### src/rtl/dmem_responder_pkg.sv
// Shared types for the data-side memory responder:
// memory-stage request bundles, size codes and FSM states.
package dmem_responder_pkg;

    localparam logic [1:0] SZ_BYTE = 2'd0;
    localparam logic [1:0] SZ_HALF = 2'd1;
    localparam logic [1:0] SZ_WORD = 2'd2;

    typedef struct packed {
        logic        ren;
        logic [31:0] addr;
        logic [1:0]  size;
    } m_r_t;

    typedef struct packed {
        logic        wen;
        logic [31:0] addr;
        logic [1:0]  size;
        logic [3:0]  strobe;
        logic [31:0] wd;
    } m_w_t;

    typedef enum logic [2:0] {
        DM_IDLE,
        DM_ADDR,
        DM_DATA,
        DM_DONE,
        DM_CANCEL
    } dmem_state_t;

    // Zero the byte lanes the store does not own.
    function automatic logic [31:0] lane_mask(input logic [3:0] strobe);
        return {{8{strobe[3]}}, {8{strobe[2]}},
                {8{strobe[1]}}, {8{strobe[0]}}};
    endfunction

endpackage

### src/rtl/dmem_responder.sv
// Data-side memory responder: one bus transaction per
// memory-stage access, result held until the stage advances.
module dmem_responder
    import dmem_responder_pkg::*;
(
    input  logic        clk,
    input  logic        resetn,
    input  m_r_t        mread,
    input  m_w_t        mwrite,
    input  logic        flush,
    input  logic        advance,
    output logic [31:0] rd,
    output logic        d_data_ok,
    output logic        data_req,
    output logic        data_wr,
    output logic [1:0]  data_size,
    output logic [31:0] data_addr,
    output logic [31:0] data_wdata,
    input  logic        data_addr_ok,
    input  logic        data_data_ok,
    input  logic [31:0] data_rdata
);

    dmem_state_t state, state_nxt;
    logic        act;
    logic        rd_load;

    assign act        = mwrite.wen | mread.ren;
    assign data_wr    = mwrite.wen;
    assign data_addr  = mwrite.wen ? mwrite.addr : mread.addr;
    assign data_size  = mwrite.wen ? mwrite.size : mread.size;
    assign data_wdata = mwrite.wd & lane_mask(mwrite.strobe);
    assign d_data_ok  = (state == DM_DONE);

    always_ff @(posedge clk or negedge resetn) begin
        if (!resetn) begin
            state <= DM_IDLE;
            rd    <= 32'h0;
        end else begin
            state <= state_nxt;
            if (rd_load)
                rd <= data_rdata;
        end
    end

    always_comb begin
        state_nxt = state;
        data_req  = 1'b0;
        rd_load   = 1'b0;
        unique case (state)
            DM_IDLE: begin
                data_req = act & ~flush;
                if (data_req) begin
                    if (data_addr_ok) begin
                        state_nxt = data_data_ok ? DM_DONE : DM_DATA;
                        rd_load   = data_data_ok & ~data_wr;
                    end else begin
                        state_nxt = DM_ADDR;
                    end
                end
            end
            DM_ADDR: begin
                data_req = 1'b1;
                if (flush) begin
                    // An accept racing the flush still owes a data phase.
                    if (data_addr_ok && !data_data_ok)
                        state_nxt = DM_CANCEL;
                    else
                        state_nxt = DM_IDLE;
                end else if (data_addr_ok) begin
                    state_nxt = data_data_ok ? DM_DONE : DM_DATA;
                    rd_load   = data_data_ok & ~data_wr;
                end
            end
            DM_DATA: begin
                if (data_data_ok) begin
                    state_nxt = flush ? DM_IDLE : DM_DONE;
                    rd_load   = ~flush & ~data_wr;
                end else if (flush) begin
                    state_nxt = DM_CANCEL;
                end
            end
            DM_DONE: begin
                if (advance || flush)
                    state_nxt = DM_IDLE;
            end
            DM_CANCEL: begin
                if (data_data_ok)
                    state_nxt = DM_IDLE;
            end
            default: state_nxt = DM_IDLE;
        endcase
    end

endmodule

### config.mk
export PLATFORM = asap7
export DESIGN_NAME = dmem_responder
export DESIGN_NICKNAME = d
export VERILOG_FILES = /design/src/rtl/dmem_responder_pkg.sv /design/src/rtl/dmem_responder.sv
export SDC_FILE = /design/constraint.sdc
export NUM_CORES = 1
export LEC_CHECK = 0
export ABC_AREA = 1
export BUFFER_PORTS_ARGS = -buffer_cell BUFx3_ASAP7_75t_R
export CORE_ASPECT_RATIO = 0.8
export CORE_MARGIN = 1
export CORE_UTILIZATION = 44
export CORNER = TC
export DETAILED_ROUTE_END_ITERATION = 8
export HOLD_SLACK_MARGIN = 8.0
export PLACE_DENSITY = 0.83
export SLEW_MARGIN = 0
export SYNTH_ARGS = -nofsm -noshare
export SYNTH_HDL_FRONTEND = slang
export SYNTH_SLANG_ARGS = --single-unit
### constraint.sdc
# times in ps, capacitances in fF
create_clock -name clk -period 360 [get_ports clk]
set_input_delay 36 -clock clk [delete_from_list [all_inputs] [get_ports clk]]
set_output_delay 36 -clock clk [all_outputs]
set_load 3 [all_outputs]
==> impl_metrics.tcl <==
set metrics [dict create \
    drc 0 \
    p_leak_nw 60.35 \
    drive_above_1_share_pct 61.19 \
    outcome "finished clean" \
    wire_per_inst_um 1.809 \
    post-route-util_pct 71.90 \
    fin_crit_ps 332.8 \
    port_buffers 244 \
    rsz0062_at_grt "no" \
    clkTransAtPathRegs_ps 22 \
    die_w_um 13.32 \
    clockRootBuffer "BUFx4" \
    cp_data_arrival_time_ps 370 \
    final-setup-viol-count 0 \
    fill_cells 503 \
    crit_required_ps 398 \
    gr-total-overflow 0 \
    maxSlewHeadroom_pct 64.79 \
    via_per_inst 5.838 \
    m3WireLength_um 595 \
    total_power_w 0.0008268 \
    die_y_um 11.06 \
    wl_m2_um 402 \
    cts_tree "done" \
    hold_viol_final 0 \
    period_share_pct 92.45 \
    start_kind "register" \
    power_density_mw_per_mm2 11440 \
    path_class "reg -> reg" \
    setup_slack_ps 27.17 \
    core-area_um2 100.6 \
    dr.first_iter.drc_count 61 \
    post_cts_resized 0 \
    gp_congestion 0.5712 \
    grt_use_total_pct 10.92 \
    path_common_cell "NOR2x2" \
    wl_m4_um 175 \
    syn_to_final_growth_pct 60.23 \
    dp_hpwl_mm 1.106 \
    cts_buffer_depth 2 \
    die_area_um2 147.3 \
    min_path_type "in -> async" \
    whs_ps 5.767 \
    fin_nets 801 \
    fp-row-count 33 \
    synth_cell_types 21 \
    diodes 0 \
    critical-path-max-stage-delay_ps 101 \
    grt_pass1_wl_mm 2.079 \
    finalSetupTns_ps 0 \
    firstDrtPassIters 3 \
    worst_pin_slew_ps 112.7 \
    ir_drop_mv 8.307 \
    post-place-ws_ps 32.47 \
    cts_buffers 5 \
    syn_area_um2 45.13 \
    seq_area_frac_synth_pct 29.40 \
    yosysWarnings 1 \
    max-cap-violations 0 \
    clock_skew_ps 1.959 \
    crit_chain "INVx3 > NOR2x2 > NAND2x1 > INVx1 > NOR2x2 > BUFx6f > OAI21x1 > NAND2x2" \
    num_vias 4221 \
    fmax_mhz 3005 \
    synth.avg_cell_area_um2 0.1293 \
    drt-total-wl_mm 1.308 \
    syn_inst 349 \
    grt_pass1_vias 4389 \
    grt_max_degree 36 \
    path_max_fanout 32 \
    numClockSinks 35 \
    insertion_delay_ps 54 \
    htree_levels 2 \
    end_kind "register" \
    ios 245 \
    synth-seq-cells 35 \
    initial_core_util_pct 44.87 \
    final_max_slew_viol_count 0 \
    slowest_stage "DFFASRHQNx1" \
    ant_nets 0 \
]
report_power, final:
group,switching [W],internal (W),leakage (nW)
registers,0.0000250,0.000174,5.67
logic,0.000315,0.000229,53.5
clock network,0.0000383,0.0000460,1.14
total,0.000379,0.000448,60.4
worst max-delay path, delay by kind of cell (launching register included):
kind                   cells  cell delay (ps)
and+or+nand+nor            4               86
AOI/OAI and AO/OA          1               24
buffers and inverters      3               93
DFF                        1              101
final cells by class:
| class | instances | area (um^2) | area share (%) |
|---|---|---|---|
| clock buffer | 7 | 0.8894 | 1.230 |
| inverter | 47 | 2.085 | 2.884 |
| multi-input combinational | 245 | 27.73 | 38.35 |
| sequential | 35 | 13.27 | 18.35 |
| tap | 66 | 1.925 | 2.662 |
| tie | 35 | 1.531 | 2.117 |
| timing repair buffer | 288 | 24.87 | 34.40 |
kinds of logic after synthesis:
group	after synthesis	synth area share, %
simple gates	166	43.23
other cells	1	0.09693
buf+inv	68	9.047
flops	35	29.40
compound gates	79	18.22
sequential cells by signal, summed over array words and instances, names as in the netlist:
name / cells
state: 3
rd: 32
cell usage after synthesis:
library cell   n  share of area (%)
AND2x2        68                 13
DFFASRHQNx1   35                 29
NAND3x1       35                 12
AOI21x1        5                1.3
OR3x1          1               0.19
BUFx3          9                1.7
INVx3          1               0.16
BUFx2          7                1.1
INVx1         46                4.5
AO21x1        34                6.6
BUFx6f         4                1.3
NOR2x2         3               0.97
NOR3x1         1               0.36
NAND2x2       34                 11
NAND2x1       13                2.5
AND3x1         1               0.19
OAI21x1       40                 10
BUFx4f         1               0.26
NAND3x2        1               0.65
TIEHIx1        1              0.097
NOR2x1         9                1.7
worst paths after layout:
path / cells past startpoint / end / slack, ps / startpoint
setup / recovery: 8 / rd[16]$_DFFE_PN0P_ / 27 / state[2]$_DFFE_PN0P_
hold / removal: 2 / rd[1]$_DFFE_PN0P_ / 6 / resetn
setup reg to reg: 8 / rd[16]$_DFFE_PN0P_ / 27 / state[2]$_DFFE_PN0P_
hold reg to reg: 3 / rd[15]$_DFFE_PN0P_ / 67 / rd[15]$_DFFE_PN0P_
max in group asynchronous: 2 / rd[25]$_DFFE_PN0P_ / 322 / resetn
min in group clk: 4 / rd[14]$_DFFE_PN0P_ / 18 / data_rdata[14]
stage by stage:
| step | instances | area, um^2 |
|---|---|---|
| floorplan | 383 | 46.61 |
| global placement | 682 | 68.93 |
| detailed placement | 682 | 68.93 |
| CTS | 723 | 72.30 |
| global route | 723 | 72.30 |
| finish | 723 | 72.30 |
repair_timing:
item | CTS | global route
hold buffers | 34 | 0
hold endpoints to repair | 68 | 0
setup endpoints to repair | 0 | 0
setup buffers | 0 | 0
layer usage:
metal	vias to the layer above	share of wire [%]	global-route usage [%]
M1	1674	-	-
M7	-	0	0
M5	0	10	5.871
M4	151	13	5.976
M3	346	45	21.32
M6	0	0	0
M2	2050	31	20.77
cells in the final DEF, fill, tap and decap left out, types with 3 or more instances in the layout:
| cell type | netlist | layout |
|---|---|---|
| BUFx3 | 9 | 251 |
| AND2x2 | 68 | 68 |
| INVx1 | 46 | 46 |
| OAI21x1 | 40 | 40 |
| NAND3x1 | 35 | 35 |
| DFFASRHQNx1 | 35 | 35 |
| TIEHIx1 | 1 | 35 |
| AO21x1 | 34 | 34 |
| NAND2x2 | 34 | 34 |
| BUFx2 | 7 | 34 |
| NAND2x1 | 13 | 13 |
| NOR2x1 | 9 | 9 |
| AOI21x1 | 5 | 5 |
| BUFx4 | 0 | 5 |
| NOR2x2 | 3 | 3 |
| BUFx6f | 4 | 3 |
No activity file was read; power rests on OpenSTA's default activity.
